--- src/rtl/fsfifo_wr_arbiter.sv ---
// Round-robin arbiter sharing one fsfifo write port between N_REQ producers.
// The owner streams up to MAX_BURST beats, tagged with its ID, then re-arbitrates.
module fsfifo_wr_arbiter #(
    parameter  int N_REQ     = 4,
    parameter  int WIDTH     = 32,
    parameter  int MAX_BURST = 4,
    localparam int ID_BITS   = $clog2(N_REQ)
) (
    input  logic                     clk_i,
    input  logic                     reset_ni,
    input  logic [N_REQ-1:0]         req_valid_i,
    input  logic [N_REQ*WIDTH-1:0]   req_data_i,
    output logic [N_REQ-1:0]         req_ready_o,
    input  logic                     fifo_full_i,
    output logic                     fifo_wr_o,
    output logic [ID_BITS+WIDTH-1:0] fifo_wr_data_o,
    output logic [N_REQ-1:0]         grant_o,
    output logic                     busy_o
);

    localparam int CNT_W = $clog2(MAX_BURST + 1);
    localparam logic [CNT_W-1:0]   LAST_BEAT = CNT_W'(MAX_BURST - 1);
    localparam logic [ID_BITS-1:0] LAST_ID   = ID_BITS'(N_REQ - 1);
    localparam logic [N_REQ-1:0]   ONE_HOT0  = N_REQ'(1);

    typedef enum logic {
        IDLE,
        BURST
    } state_t;

    state_t               r_state, w_state_nx;
    logic [ID_BITS-1:0]   r_owner, w_owner_nx;
    logic [ID_BITS-1:0]   r_last,  w_last_nx;
    logic [CNT_W-1:0]     r_cnt,   w_cnt_nx;
    logic [ID_BITS-1:0]   w_sel;
    logic                 w_found;
    logic                 w_busy;
    logic                 w_own_valid;
    logic [WIDTH-1:0]     w_own_data;

    // Descending scan so the nearest requester after r_last overwrites farther ones.
    always_comb begin
        logic [ID_BITS-1:0] idx;
        w_sel   = '0;
        w_found = 1'b0;
        for (int unsigned k = N_REQ; k >= 1; k--) begin
            idx = ID_BITS'((int'(r_last) + int'(k)) % N_REQ);
            if (req_valid_i[idx]) begin
                w_sel   = idx;
                w_found = 1'b1;
            end
        end
    end

    assign w_busy      = (r_state == BURST);
    assign w_own_valid = req_valid_i[r_owner];
    assign w_own_data  = req_data_i[r_owner*WIDTH +: WIDTH];

    always_comb begin
        grant_o        = '0;
        req_ready_o    = '0;
        fifo_wr_o      = 1'b0;
        fifo_wr_data_o = '0;
        busy_o         = w_busy;
        if (w_busy) begin
            grant_o = ONE_HOT0 << r_owner;
            if (!fifo_full_i) begin
                req_ready_o = ONE_HOT0 << r_owner;
            end
            fifo_wr_o = w_own_valid && !fifo_full_i;
            if (fifo_wr_o) begin
                fifo_wr_data_o = {r_owner, w_own_data};
            end
        end
    end

    always_comb begin
        w_state_nx = r_state;
        w_owner_nx = r_owner;
        w_last_nx  = r_last;
        w_cnt_nx   = r_cnt;
        case (r_state)
            IDLE: begin
                if (w_found) begin
                    w_state_nx = BURST;
                    w_owner_nx = w_sel;
                    w_cnt_nx   = '0;
                end
            end
            BURST: begin
                if (!w_own_valid) begin
                    w_state_nx = IDLE;
                    w_last_nx  = r_owner;
                    w_cnt_nx   = '0;
                end else if (!fifo_full_i) begin
                    if (r_cnt == LAST_BEAT) begin
                        w_state_nx = IDLE;
                        w_last_nx  = r_owner;
                        w_cnt_nx   = '0;
                    end else begin
                        w_cnt_nx = r_cnt + 1'b1;
                    end
                end
            end
            default: w_state_nx = IDLE;
        endcase
    end

    always_ff @(posedge clk_i or negedge reset_ni) begin
        if (!reset_ni) begin
            r_state <= IDLE;
            r_owner <= '0;
            r_last  <= LAST_ID;
            r_cnt   <= '0;
        end else begin
            r_state <= w_state_nx;
            r_owner <= w_owner_nx;
            r_last  <= w_last_nx;
            r_cnt   <= w_cnt_nx;
        end
    end

endmodule

--- config.mk ---
export PLATFORM = ihp-sg13g2
export DESIGN_NAME = fsfifo_wr_arbiter
export DESIGN_NICKNAME = d
export VERILOG_FILES = /design/src/rtl/fsfifo_wr_arbiter.sv
export SDC_FILE = /design/constraint.sdc
export NUM_CORES = 1
export LEC_CHECK = 0
export BUFFER_PORTS_ARGS = -buffer_cell sg13g2_buf_2
export CELL_PAD_IN_SITES_DETAIL_PLACEMENT = 1
export CELL_PAD_IN_SITES_GLOBAL_PLACEMENT = 2
export CORE_AREA = 20 20 141 144
export CTS_BUF_LIST = sg13g2_buf_8 sg13g2_buf_16
export DETAILED_ROUTE_END_ITERATION = 12
export DIE_AREA = 0 0 161 164
export GPL_TIMING_DRIVEN = 0
export PLACE_DENSITY = 0.79
export SYNTH_ARGS = -nofsm -noshare
export SYNTH_HDL_FRONTEND = slang
export SYNTH_SLANG_ARGS = --single-unit
--- constraint.sdc ---
create_clock -name clk_i -period 0.8 [get_ports clk_i]
set_input_delay 0.08 -clock clk_i [delete_from_list [all_inputs] [get_ports clk_i]]
set_output_delay 0.08 -clock clk_i [all_outputs]
set_load 0.01 [all_outputs]
; ---- Yosys cells after proc, flatten, opt, wreduce, memory -nomap -nowiden
; Cells that the tools add are included.
[totals]
regBits = 8
inputBits = 135
output_inout_bits = 44
wordCells = 64
[op_classes]
n_addsub = 5
magnitude_cmp = 5
eq_ne = 5
shifts = 2
n_mux = 37
n_bitwise = 1
n_reduce_logical = 5
[op_table]
columns = op, count
row1 = 128-bit by 8-bit variable part select with 32-bit output, 1
row2 = 34-bit 2-to-1 mux, 2
row3 = "2-bit by 3-bit less-than comparator with 1-bit output, second input constant", 5
row4 = 1-bit 2-to-1 mux, 14
row5 = 2-bit 2-to-1 mux, 7
row6 = 3-bit 2-to-1 mux, 4
row7 = 4-bit 2-to-1 mux, 3
row8 = 1-bit binary-select mux with 2-bit select, 5
row9 = 3-bit case mux with 2 select lines, 1
row10 = "2-bit by 1-bit adder with 2-bit output, second input constant", 2
row11 = "2-bit adder, second input constant", 2
row12 = "2-bit inequality test, second input constant", 2
row13 = 2-bit AND reduction, 2
row14 = "1-bit by 2-bit left shift with 4-bit output, first input constant", 1
row15 = "3-bit by 1-bit adder with 3-bit output, second input constant", 1
row16 = "3-bit by 2-bit == test with 1-bit output, second input constant", 1
row17 = "3-bit inequality test, second input constant", 1
row18 = 3-bit AND reduction, 1
row19 = "2-bit by 1-bit inequality test with 1-bit output, second input constant", 1
row20 = 1-bit case mux with 2 select lines, 1
row21 = 1-bit logical AND, 1
row22 = 1-bit logical NOT, 1
row23 = 1-bit inverter, 1

; ---- Longest topological paths before layout
; Gate-level depths: netlist of run 1.
[depth]
ltp_word = 9
mapped_depth = 6
mapped_depth_nobuf = 4

; ---- Worst setup path after synthesis of run 1
; No wires, ideal clock.
[synth_timing]
kind = reg-to-output
start = register r_owner[0]
end = output fifo_wr_data_o[33]
arrival_ps = 774
required_time_ps = 720
slack_ps = -54
path_stages_with_launch = 6
path_buffers = 2
cell_sequence = dfrbpq_1 -> buf_8 -> mux4_1 -> nand2_2 -> buf_8 -> nor2_2
[synth_via]
elab_chain_len = 5
[synth_rtl]
columns = item, line
row1 = "start, declared", 32  ; logic [ID_BITS-1:0] r_owner, w_owner_nx;
row2 = "start signal, assigned", 117  ; r_owner <= w_owner_nx;
row3 = 1-bit binary-select mux with 2-bit select, 56  ; assign w_own_valid = req_valid_i[r_owner];
row4 = 1-bit 2-to-1 mux (implied by the code), 56
row5 = 1-bit logical AND, 70  ; fifo_wr_o = w_own_valid && !fifo_full_i;
row6 = 34-bit 2-to-1 mux, 71  ; if (fifo_wr_o) begin
row7 = 34-bit 2-to-1 mux, 65  ; if (w_busy) begin
row8 = "end, declared", 16  ; output logic [ID_BITS+WIDTH-1:0] fifo_wr_data_o,
; No other way between the ends. The select of a mux whose other input is x is not followed.

; ---- Worst setup path after layout of run 1
[layout_timing]
start = register r_owner[0]
end = output fifo_wr_data_o[15]
[layout_via]
elab_chain_len = 5
elab_cells_between_ends = 6
cone_classes = shift (1) / mux (4) / reduce/logical (1)
[layout_rtl]
columns = item, line
row1 = "parallel branches: the longest is 3 deep, another holds 128-bit by 8-bit variable part select with 32-bit output", --
row2 = 34-bit 2-to-1 mux (*), 71
row3 = 34-bit 2-to-1 mux (*), 65
; Mark *: on every way between the ends. The select of a mux whose other input is x is not followed.

==> results.md, run 1 <==
- Clk sinks: 8
- Worst Hold Class: input port to async pin
- Worst-Skew Late Latency: 0.12 ns
- Hold Vio Cnt, Final: 0
- Yosys warnings: 1
- RSZ-0062 raised after global routing: true
- Crit end category: primary output
- Fmax: 909.1 MHz
- Top Ports: 179
- DR vias: 1,922
- Max Buffers Root-to-Sink: 2
- Relative slew slack: 89.06%
- Critical Path AT: 1.02 ns
- Post-Synthesis Cell Area: 0.002879 mm2
- First-pass GRT wire length: 17,680 um
- Num CTS Buffers: 3
- Vias per inst: 5.384
- Largest net degree at the start of global routing: 9
- Pleak: 594.5 nW
- Area Growth Syn to Fin: 85.95%
- Hold_buf cts: 0
- CP max stage cell: mux4_1
- Final setup viols: 49
- DP HPWL: 11,500 um
- Slew at the pin closest to its max-slew limit: 0.2744 ns
- Distinct cell type count after synthesis: 25
- Synth Register Bits: 8
- Synthesized net count: 286
- Crit path kind: flop to primary output
- Tap cell count: 0
- H-tree levels: 1
- Buffers and inverters on the worst path: 4
- Pre-CTS setup slack: -0.6250 ns
- CP Cell Sequence: mux4_1, nand2_2, buf_8, buf_8, buf_16, nor2b_2, buf_2
- Mapped Cells: 151
- Routed wire length: 12,860 um
- # rows: 32
- Iteration-0 DRC Markers: 65
- Die width: 161 um
- Fillers: 1,054
- Startpoint Class: flop
- Syn Area/Cell: 19.07 um2
- Gr ovfl total: 0
- Critical path fanouts, max: 8
- GP Congestion: 0.6001
- Max-fanout violation count: 0
- Final worst slack: -0.3000 ns
- Die height: 164 um
- MaxCap Viol Count: 0
- Fin Clk Skew: 0.001667 ns
- Outcome: finished with violations
- Top cell family by delay on the critical path: buffers and inverters
- PortBufs: 177
- # nets final: 494
- Core Region: 0.01457 mm2
- WP data required: 0.72 ns
- Critical Path Most Common Cell: buf_8
- Share of layout cells above drive strength 1: 71.43%
- CTS root buffer: buf_8
- Routed WL per cell: 36.03 um
- Setup TNS: -12.12 ns
- Slew Viols, Final: 0
- VDD IR max: 36,590 uV
- Number of global-route vias before repair: 2,056
- Gr usage total: 6.171%
- TritonCTS clock tree: done
- Drt first pass iters: 4
- Die ar.: 0.02640 mm2
- Final antenna-violating net count: 0
- DRC: 0
- Antenna diodes: 0
- Clk slew on worst S/H paths: 0.02 ns
- Crit path largest cell delay: 0.24 ns
- Initial antenna violation count: 0
- Crit path time final: 1.100 ns
- Fin crit share: 137.5%
- Starting Density: 19.76%
- Seq/Total Area, Yosys: 13.61%
- P per Cell Area: 1441 mW/mm2
- Failing checks: setup timing
- Top_reg_cell synth: dfrbpq_1
-- power breakdown --
part / internal, W / switching [W]
clock network: 0.000275 / 0.000110
logic: 0.00438 / 0.00205
registers: 0.000775 / 0.000118
total: 0.00543 / 0.00228
-- state kept, by name, summed over array words and instances, names as in the netlist --
signal	cells
r_cnt	3
r_last	2
r_owner	2
busy_o	1
-- Yosys cell counts, drive strengths merged (3+ instances only) --
master   n  area share [%]
o21ai    5             1.6
and2     3            0.95
a22oi    5             1.9
inv      8             1.5
nor3     3            0.95
nand2b   5             1.6
nand2    4             1.1
dfrbpq   8              14
nor2b   35              15
mux2     6             3.8
mux4    33              44
buf     14             7.8
nor2    13             3.4
-- layer usage --
| metal | share of wire [%] | routed length (um) | GRT usage, % |
|---|---|---|---|
| Metal5 | 0 | 0 | 0 |
| Metal4 | 0.33 | 42 | 0 |
| Metal3 | 37 | 4797 | 8.295 |
| Metal2 | 62 | 8022 | 17.66 |
-- worst paths after layout --
check	slack, ns	start	end	depth (start not counted)
setup / recovery	-0.30	r_owner[0]$_DFFE_PN0P_	fifo_wr_data_o[15]	7
hold / removal	0.21	reset_ni	busy_o$_DFF_PN0_	1
setup reg to reg	-0.23	r_owner[0]$_DFFE_PN0P_	busy_o$_DFF_PN0_	8
hold reg to reg	0.29	r_cnt[2]$_DFFE_PN0P_	r_cnt[2]$_DFFE_PN0P_	1
max in group asynchronous	0.56	reset_ni	r_last[0]$_DFFE_PN1P_	1
min in group clk_i	0.26	req_valid_i[1]	r_owner[1]$_DFFE_PN0P_	3
-- cell usage in the layout, fill, tap and decap left out, types with 2 or more instances in the layout --
master,Yosys,final
a21oi_1,2,2
mux2_1,6,6
nand2b_1,5,4
buf_2,3,177
o21ai_1,5,5
nor2_1,12,7
buf_4,5,3
buf_1,1,11
inv_1,8,6
dfrbpq_2,0,2
mux4_1,33,33
dfrbpq_1,8,6
buf_16,0,10
xnor2_1,2,2
nor2_2,1,6
nor2b_1,7,6
nor2b_2,28,29
nand2_1,3,2
a22oi_1,5,5
nor3_2,0,2
buf_8,5,19
and2_1,3,2
nand2_2,1,2
-- area by class of cell --
cell class	instances	area, um2	area share [%]
buffer	13	344.7	6.439
clock buffer	3	70.76	1.322
inverter	8	50.80	0.9488
multi-input combinational	121	2277	42.53
sequential	8	395.5	7.387
timing repair buffer	204	2215	41.38
-- stage by stage --
step	cells	power (W)	util, %	hold slack [ns]	area (um2)
final	357	0.007715	36.74	0.2140	5354
after global routing	357	0.008060	36.74	0.2362	5354
after CTS	350	0.007451	35.30	0.2212	5144
after detailed placement	340	0.006018	31.44	0.2715	4581
after global placement	328	0.005819	30.84	0.2667	4494
after floorplan	151	0.004689	-	0.1770	2889
-- timing repair --
item | CTS | global route
pin swaps | 1 | 2
setup buffers | 7 | 9
setup endpoints to repair | 51 | 51
gates resized for setup | 52 | 23
-- cell families after synthesis --
family	count (synthesis)	synth area share (%)
AND/OR/NAND/NOR	67	24.07
multiplexers	39	47.45
buffers and inverters	22	9.326
AO/OA/AOI/OAI	13	4.531
flip-flops	8	13.61
XOR/XNOR	2	1.008
No activity file was read; power rests on OpenSTA's default activity.
==> run 2: changes to the inputs <==
==> config.mk (replaced) <==
export PLATFORM = ihp-sg13g2
export DESIGN_NAME = fsfifo_wr_arbiter
export DESIGN_NICKNAME = d
export VERILOG_FILES = /design/src/rtl/fsfifo_wr_arbiter.sv
export SDC_FILE = /design/constraint.sdc
export NUM_CORES = 1
export LEC_CHECK = 0
export BUFFER_PORTS_ARGS = -buffer_cell sg13g2_buf_2
export CORE_AREA = 20 20 111 114
export CTS_CLUSTER_DIAMETER = 80
export DETAILED_ROUTE_END_ITERATION = 12
export DIE_AREA = 0 0 131 134
export GPL_TIMING_DRIVEN = 0
export PLACE_DENSITY = 0.77
export SYNTH_ARGS = -nofsm -noshare
export SYNTH_HDL_FRONTEND = slang
export SYNTH_SLANG_ARGS = --single-unit
==> run 2 against run 1 <==
The run still ends with setup timing unresolved. Fmax decreased by 6.3%. Sequential cell count unchanged. Non-clock buffer count decreased by 3. Combinational power increased by 1%. Clock skew increased by 0.00064 ns. First-iteration DRC count increased by 18%. Clock-buffer cell count unchanged. Largest cell class unchanged.
==> results.md, run 2 (synthesis results as in run 1) <==
- Outcome: finished with violations (unchanged)
- Failing checks: setup timing (unchanged)
- Top Registers: r_cnt (3), r_last (2), r_owner (2) (unchanged)
- Worst R2R End: r_cnt[1]$_DFFE_PN0P_ (was busy_o$_DFF_PN0_)
- DRC: 0 (unchanged)
- Sequential cell area: 397.4 um2 (was 395.5 um2)
- Routed WL per cell: 34.04 um (was 36.03 um)
- Setup TNS: -13.69 ns (was -12.12 ns)
- H-tree levels: 1 (unchanged)
- Fin crit share: 146.7% (was 137.5%)
- Drt first pass iters: 4 (unchanged)
- Multi-input gate area: 0.002272 mm2 (was 0.002277 mm2)
- Largest net degree at the start of global routing: 9 (unchanged)
- Antenna diodes: 0 (unchanged)
- GP Congestion: 0.6356 (was 0.6001)
- Largest Register: r_cnt (unchanged)
- Hold_ws: 0.1746 ns (was 0.2140 ns)
- Worst Hold Class: input port to async pin (unchanged)
- Crit path time final: 1.174 ns (was 1.100 ns)
- RSZ-0062 raised after global routing: true (unchanged)
- Gr usage total: 8.927% (was 6.171%)
- Max-fanout violation count: 0 (unchanged)
- Worst-Skew Late Latency: 0.16 ns (was 0.12 ns)
- Hold_buf cts: 0 (unchanged)
- DP HPWL: 10,470 um (was 11,500 um)
- WP data required: 0.72 ns (about the same)
- Die height: 134 um (was 164 um)
- Slew Viols, Final: 0 (unchanged)
- TritonCTS clock tree: done (unchanged)
- Cells after DPL: 340 (unchanged)
- Final antenna-violating net count: 0 (unchanged)
- DR vias: 1,931 (was 1,922)
- Crit end category: primary output (unchanged)
- Setup slack, reg-to-reg: -0.10 ns (was -0.23 ns)
- Placed instance area: 0.004581 mm2 (unchanged)
- # rows: 24 (was 32)
- Gr ovfl total: 0 (unchanged)
- Critical path fanouts, max: 8 (unchanged)
- Final core utilization: 65.56% (was 36.74%)
- Max Buffers Root-to-Sink: 2 (unchanged)
- Hold Vio Cnt, Final: 0 (unchanged)
- Clk sinks: 8 (unchanged)
- Fin Clk Skew: 0.002302 ns (was 0.001667 ns)
- Commonest non-fill, non-tap cell in the layout: buf_2 (unchanged)
- Slew at the pin closest to its max-slew limit: 0.2497 ns (was 0.2744 ns)
- Vias per inst: 5.455 (was 5.384)
- CTS root buffer: buf_4 (was buf_8)
- Fillers: 428 (was 1,054)
- Core Region: 0.008230 mm2 (was 0.01457 mm2)
- Initial antenna violation count: 0 (unchanged)
- Area Growth Syn to Fin: 87.40% (was 85.95%)
- Share of layout cells above drive strength 1: 72.60% (was 71.43%)
- Top Ports: 179 (unchanged)
- First-pass GRT wire length: 16,800 um (was 17,680 um)
- Setup crit end: fifo_wr_data_o[25] (was fifo_wr_data_o[15])
- VDD IR max: 16,780 uV (was 36,590 uV)
- Die ar.: 0.01755 mm2 (was 0.02640 mm2)
- Final Instance Count excl. Fillers: 354 (was 357)
- Max reg flops: 3 (unchanged)
- Num CTS Buffers: 3 (unchanged)
- Crit path kind: flop to primary output (unchanged)
- Fmax: 852.1 MHz (was 909.1 MHz)
- Critical Path AT: 1.09 ns (was 1.02 ns)
- Number of global-route vias before repair: 2,039 (was 2,056)
- Pleak: 234.1 nW (was 594.5 nW)
- P per Cell Area: 1415 mW/mm2 (was 1441 mW/mm2)
- Cell area after layout: 0.005396 mm2 (was 0.005354 mm2)
- Routed wire length: 12,050 um (was 12,860 um)
- Die width: 131 um (was 161 um)
- Starting Density: 34.99% (was 19.76%)
- Worst r2r src: r_owner[0]$_DFFE_PN0P_ (unchanged)
- R2R cell count: 5 (was 8)
- MaxCap Viol Count: 0 (unchanged)
- Startpoint Class: flop (unchanged)
- Final setup viols: 49 (unchanged)
- PortBufs: 177 (unchanged)
- Most frequent cells in the layout: buf_2 (176), mux4_1 (33), nor2b_2 (30), buf_8 (16), buf_16 (12) (was buf_2 (177), mux4_1 (33), nor2b_2 (29), buf_8 (19), buf_1 (11))
- Tap cell count: 0 (unchanged)
- Final worst slack: -0.3735 ns (was -0.3000 ns)
- Iteration-0 DRC Markers: 77 (was 65)
- CP startpoint: r_owner[0]$_DFFE_PN0P_ (unchanged)
- # nets final: 491 (was 494)
- Clk slew on worst S/H paths: 0.03 ns (was 0.02 ns)
- Relative slew slack: 90.04% (was 89.06%)
run 2: cell types whose count changed in the layout (fill, tap and decap cells not counted), moves of 2 or more:
cell and delta:
buf_1 -4, buf_4 +3, buf_8 -3, buf_16 +2, inv_8 +2
run 2: how the worst min path moves through the flow:
stage | startpoint | to | slack (ns)
after floorplan | reset_ni | busy_o$_DFF_PN0_ | 0.18
after global placement | r_cnt[2]$_DFFE_PN0P_ | r_cnt[2]$_DFFE_PN0P_ | 0.27
after detailed placement | r_cnt[2]$_DFFE_PN0P_ | r_cnt[2]$_DFFE_PN0P_ | 0.27
after CTS | reset_ni | r_owner[0]$_DFFE_PN0P_ | 0.18
after global routing | reset_ni | r_owner[0]$_DFFE_PN0P_ | 0.18
final | reset_ni | busy_o$_DFF_PN0_ | 0.17
run 2: what timing repair did:
action / CTS / global route
pin swaps: 1 / 5
setup endpoints to repair: 50 / 50
setup buffers: 8 / 4
gates resized for setup: 68 / 12
run 2: worst max-delay path, cell delays in order (launching register included):
cell	delay, ns
dfrbpq_2	0.21
buf_1	0.10
buf_8	0.09
buf_16	0.07
buf_8	0.07
buf_8	0.08
mux4_1	0.13
nor2b_2	0.09
buf_2	0.09
run 2: where the power goes:
group	internal [W]	total (W)	switching (W)
clock network	0.000137	0.000221	0.0000842
registers	0.000778	0.000886	0.000108
logic	0.00445	0.00653	0.00208
total	0.00537	0.00764	0.00227
run 2: per-layer routing:
layer / GRT usage [%] / wire [um]
Metal5: 0 / 0
Metal4: 0 / 145
Metal3: 14.04 / 5347
Metal2: 22.91 / 6557
run 2: through the flow:
stage | setup slack (ns) | total power [W]
floorplan | -0.05370 | 0.004689
finish | -0.3735 | 0.007636
CTS | -0.3886 | 0.007439
detailed placement | -0.6063 | 0.005943
global route | -0.4327 | 0.007957
global placement | -0.2286 | 0.005708
run 2: area by class of cell:
| cell class | instances | share of cell area (%) |
|---|---|---|
| Clock buffer | 3 | 0.8070 |
| Sequential cell | 8 | 7.364 |
| Timing Repair Buffer | 201 | 41.76 |
| Buffer | 13 | 6.658 |
| Inverter | 8 | 1.311 |
| Multi-Input combinational cell | 121 | 42.10 |
==> run 3: changes to the inputs <==
==> constraint.sdc (replaced) <==
create_clock -name clk_i -period 0.8 [get_ports clk_i]
set_input_delay 0.16 -clock clk_i [delete_from_list [all_inputs] [get_ports clk_i]]
set_output_delay 0.16 -clock clk_i [all_outputs]
set_load 0.01 [all_outputs]
==> run 3 against run 2 <==
The flow still finishes with violations (setup timing). Sequential share of layout area increased by 0.22 points. Register-to-register slack got worse by 0.02 ns. Power decreased by 3.6%. Worst hold slack improved by 0.069 ns. Combinational power decreased by 4.3%. Wire length decreased by 0.54%. Sequential cell count unchanged. Clock skew increased by 0.0032 ns. Via count decreased by 0.26%. Fmax decreased by 5.2%. Global-route usage decreased by 0.24 points. Critical endpoint is now fifo_wr_data_o[17]. Largest cell class unchanged. Largest power group unchanged.
==> results.md, run 3 (synthesis results as in run 1) <==
- Top Ports: 179 (unchanged)
- Fin Clk Skew: 0.005453 ns (was 0.002302 ns)
- Crit path time final: 1.238 ns (was 1.174 ns)
- Clk sinks: 8 (unchanged)
- Critical Path AT: 1.08 ns (was 1.09 ns)
- H-tree levels: 1 (unchanged)
- GP Congestion: 0.6189 (was 0.6356)
- Vias per inst: 5.456 (was 5.455)
- VDD IR max: 10,730 uV (was 16,780 uV)
- Die width: 131 um (unchanged)
- RSZ-0062 raised after global routing: true (unchanged)
- Outcome: finished with violations (unchanged)
- Setup TNS: -16.63 ns (was -13.69 ns)
- DR vias: 1,926 (was 1,931)
- Share of layout cells above drive strength 1: 71.10% (was 72.60%)
- Pre-CTS setup slack: -0.7059 ns (was -0.6063 ns)
- Crit path largest cell delay: 0.23 ns (was 0.21 ns)
- Max-fanout violation count: 0 (unchanged)
- Commonest non-fill, non-tap cell in the layout: buf_2 (unchanged)
- DP HPWL: 10,250 um (was 10,470 um)
- Max Buffers Root-to-Sink: 2 (unchanged)
- Buffers and inverters on the worst path: 3 (was 6)
- Fmax: 807.9 MHz (was 852.1 MHz)
- Final antenna-violating net count: 0 (unchanged)
- Die height: 134 um (unchanged)
- Final worst slack: -0.4377 ns (was -0.3735 ns)
- Crit path kind: flop to primary output (unchanged)
- Largest net degree at the start of global routing: 9 (unchanged)
- Critical path fanouts, max: 8 (unchanged)
- Hold_buf cts: 0 (unchanged)
- Pleak: 245.7 nW (was 234.1 nW)
- Die ar.: 0.01755 mm2 (unchanged)
- CP Cell Sequence: mux4_1, nand2_2, buf_8, buf_16, nor2b_2, buf_2 (was buf_1, buf_8, buf_16, buf_8, buf_8, mux4_1, nor2b_2, buf_2)
- Routed WL per cell: 33.95 um (was 34.04 um)
- Top Registers: r_cnt (3), r_last (2), r_owner (2) (unchanged)
- Iteration-0 DRC Markers: 80 (was 77)
- # rows: 24 (unchanged)
- Crit end category: primary output (unchanged)
- MaxCap Viol Count: 0 (unchanged)
- First-pass GRT wire length: 16,360 um (was 16,800 um)
- Failing checks: setup timing (unchanged)
- Clk slew on worst S/H paths: 0.04 ns (was 0.03 ns)
- Setup slack, reg-to-reg: -0.12 ns (was -0.10 ns)
- Worst-Skew Late Latency: 0.17 ns (was 0.16 ns)
- Antenna diodes: 0 (unchanged)
- Starting Density: 34.99% (unchanged)
- Tap cell count: 0 (unchanged)
- Gr ovfl total: 0 (unchanged)
- Largest Register: r_cnt (unchanged)
- Num CTS Buffers: 3 (unchanged)
- Worst Hold Class: input port to async pin (unchanged)
- CTS root buffer: buf_4 (unchanged)
- P per Cell Area: 1411 mW/mm2 (was 1415 mW/mm2)
- Routed wire length: 11,990 um (was 12,050 um)
- Final setup viols: 49 (unchanged)
- DRC: 0 (unchanged)
- Slew Viols, Final: 0 (unchanged)
- CP max stage cell: mux4_1 (was dfrbpq_2)
- # nets final: 490 (was 491)
- Slew at the pin closest to its max-slew limit: 0.2777 ns (was 0.2497 ns)
- Number of global-route vias before repair: 2,058 (was 2,039)
- TritonCTS clock tree: done (unchanged)
- Initial antenna violation count: 0 (unchanged)
- Startpoint Class: flop (unchanged)
- Core Region: 0.008230 mm2 (unchanged)
- Most frequent cells in the layout: buf_2 (180), mux4_1 (33), nor2b_2 (28), buf_8 (17), nor2_1 (9) (was buf_2 (176), mux4_1 (33), nor2b_2 (30), buf_8 (16), buf_16 (12))
- Hold Vio Cnt, Final: 0 (unchanged)
- Max reg flops: 3 (unchanged)
- WP data required: 0.64 ns (was 0.72 ns)
- PortBufs: 177 (unchanged)
- Drt first pass iters: 4 (unchanged)
- Top cell family by delay on the critical path: buffers and inverters (unchanged)
- Relative slew slack: 88.92% (was 90.04%)
- Fin crit share: 154.7% (was 146.7%)
- Gr usage total: 8.689% (was 8.927%)
- Area Growth Syn to Fin: 81.16% (was 87.40%)
==> run 3: changes by cell type in the layout (fill, tap and decap cells not counted), sizes merged <==
| cell | before | now |
|---|---|---|
| buf | 217 | 216 |
==> run 3: path summary, 6_finish.rpt <==
kind                                              from  cells past startpoint                     to
worst max-delay path            r_owner[0]$_DFFE_PN0P_                      6     fifo_wr_data_o[17]
worst min-delay path                          reset_ni                      1       busy_o$_DFF_PN0_
worst max register to register        busy_o$_DFF_PN0_                      4  r_last[1]$_DFFE_PN1P_
worst min register to register    r_cnt[2]$_DFFE_PN0P_                      1   r_cnt[2]$_DFFE_PN0P_
max in group asynchronous                     reset_ni                      1  r_last[0]$_DFFE_PN1P_
min in group clk_i                r_cnt[2]$_DFFE_PN0P_                      1   r_cnt[2]$_DFFE_PN0P_
==> run 3: area by class of cell <==
class | instances | area (um2)
repair buffers | 200 | 2175
flip-flops and latches | 8 | 395.5
clock buffers | 3 | 43.55
plain buffers | 13 | 293.9
fillers | 415 | 3014
multi-input cells | 121 | 2248
inverters | 8 | 59.88
==> run 3: where the power goes <==
group | total, W | internal, W | switching, W
Combinational | 0.00625 | 0.00423 | 0.00203
Sequential | 0.000877 | 0.000773 | 0.000104
Clock | 0.000229 | 0.000137 | 0.0000913
Total | 0.00736 | 0.00514 | 0.00222
==> run 3: layer usage <==
metal   up-vias  track usage, %  routed length [um]
Metal5        -               0                   0
Metal4        0               0                  62
Metal2      897           24.06                7178
Metal3       14           12.38                4743
Metal1     1015               -                   -
==> run 3: metrics by stage <==
stage	total power, W	util [%]	hold WS (ns)	instances	cell area (um2)
detailed placement	0.005948	55.73	0.2684	340	4587
global placement	0.005737	54.67	0.2676	328	4500
CTS	0.007131	62.24	0.2445	352	5122
global route	0.007663	63.38	0.2471	353	5216
finish	0.007360	63.38	0.2435	353	5216
floorplan	0.004701	-	0.2567	151	2894
==> run 3: worst reg2reg max path: stages, from the launching register on <==
cell and delay [ns]:
dfrbpq_2 0.23, inv_1 0.10, nor3_1 0.27, a21o_1 0.14, a22oi_1 0.06
==> run 3: repair_timing <==
item / 4_1_cts / 5_1_grt
setup endpoints to repair: 51 / 51
gates resized for setup: 58 / 12
gates cloned: 0 / 0
setup buffers: 9 / 3
pin swaps: 3 / 1
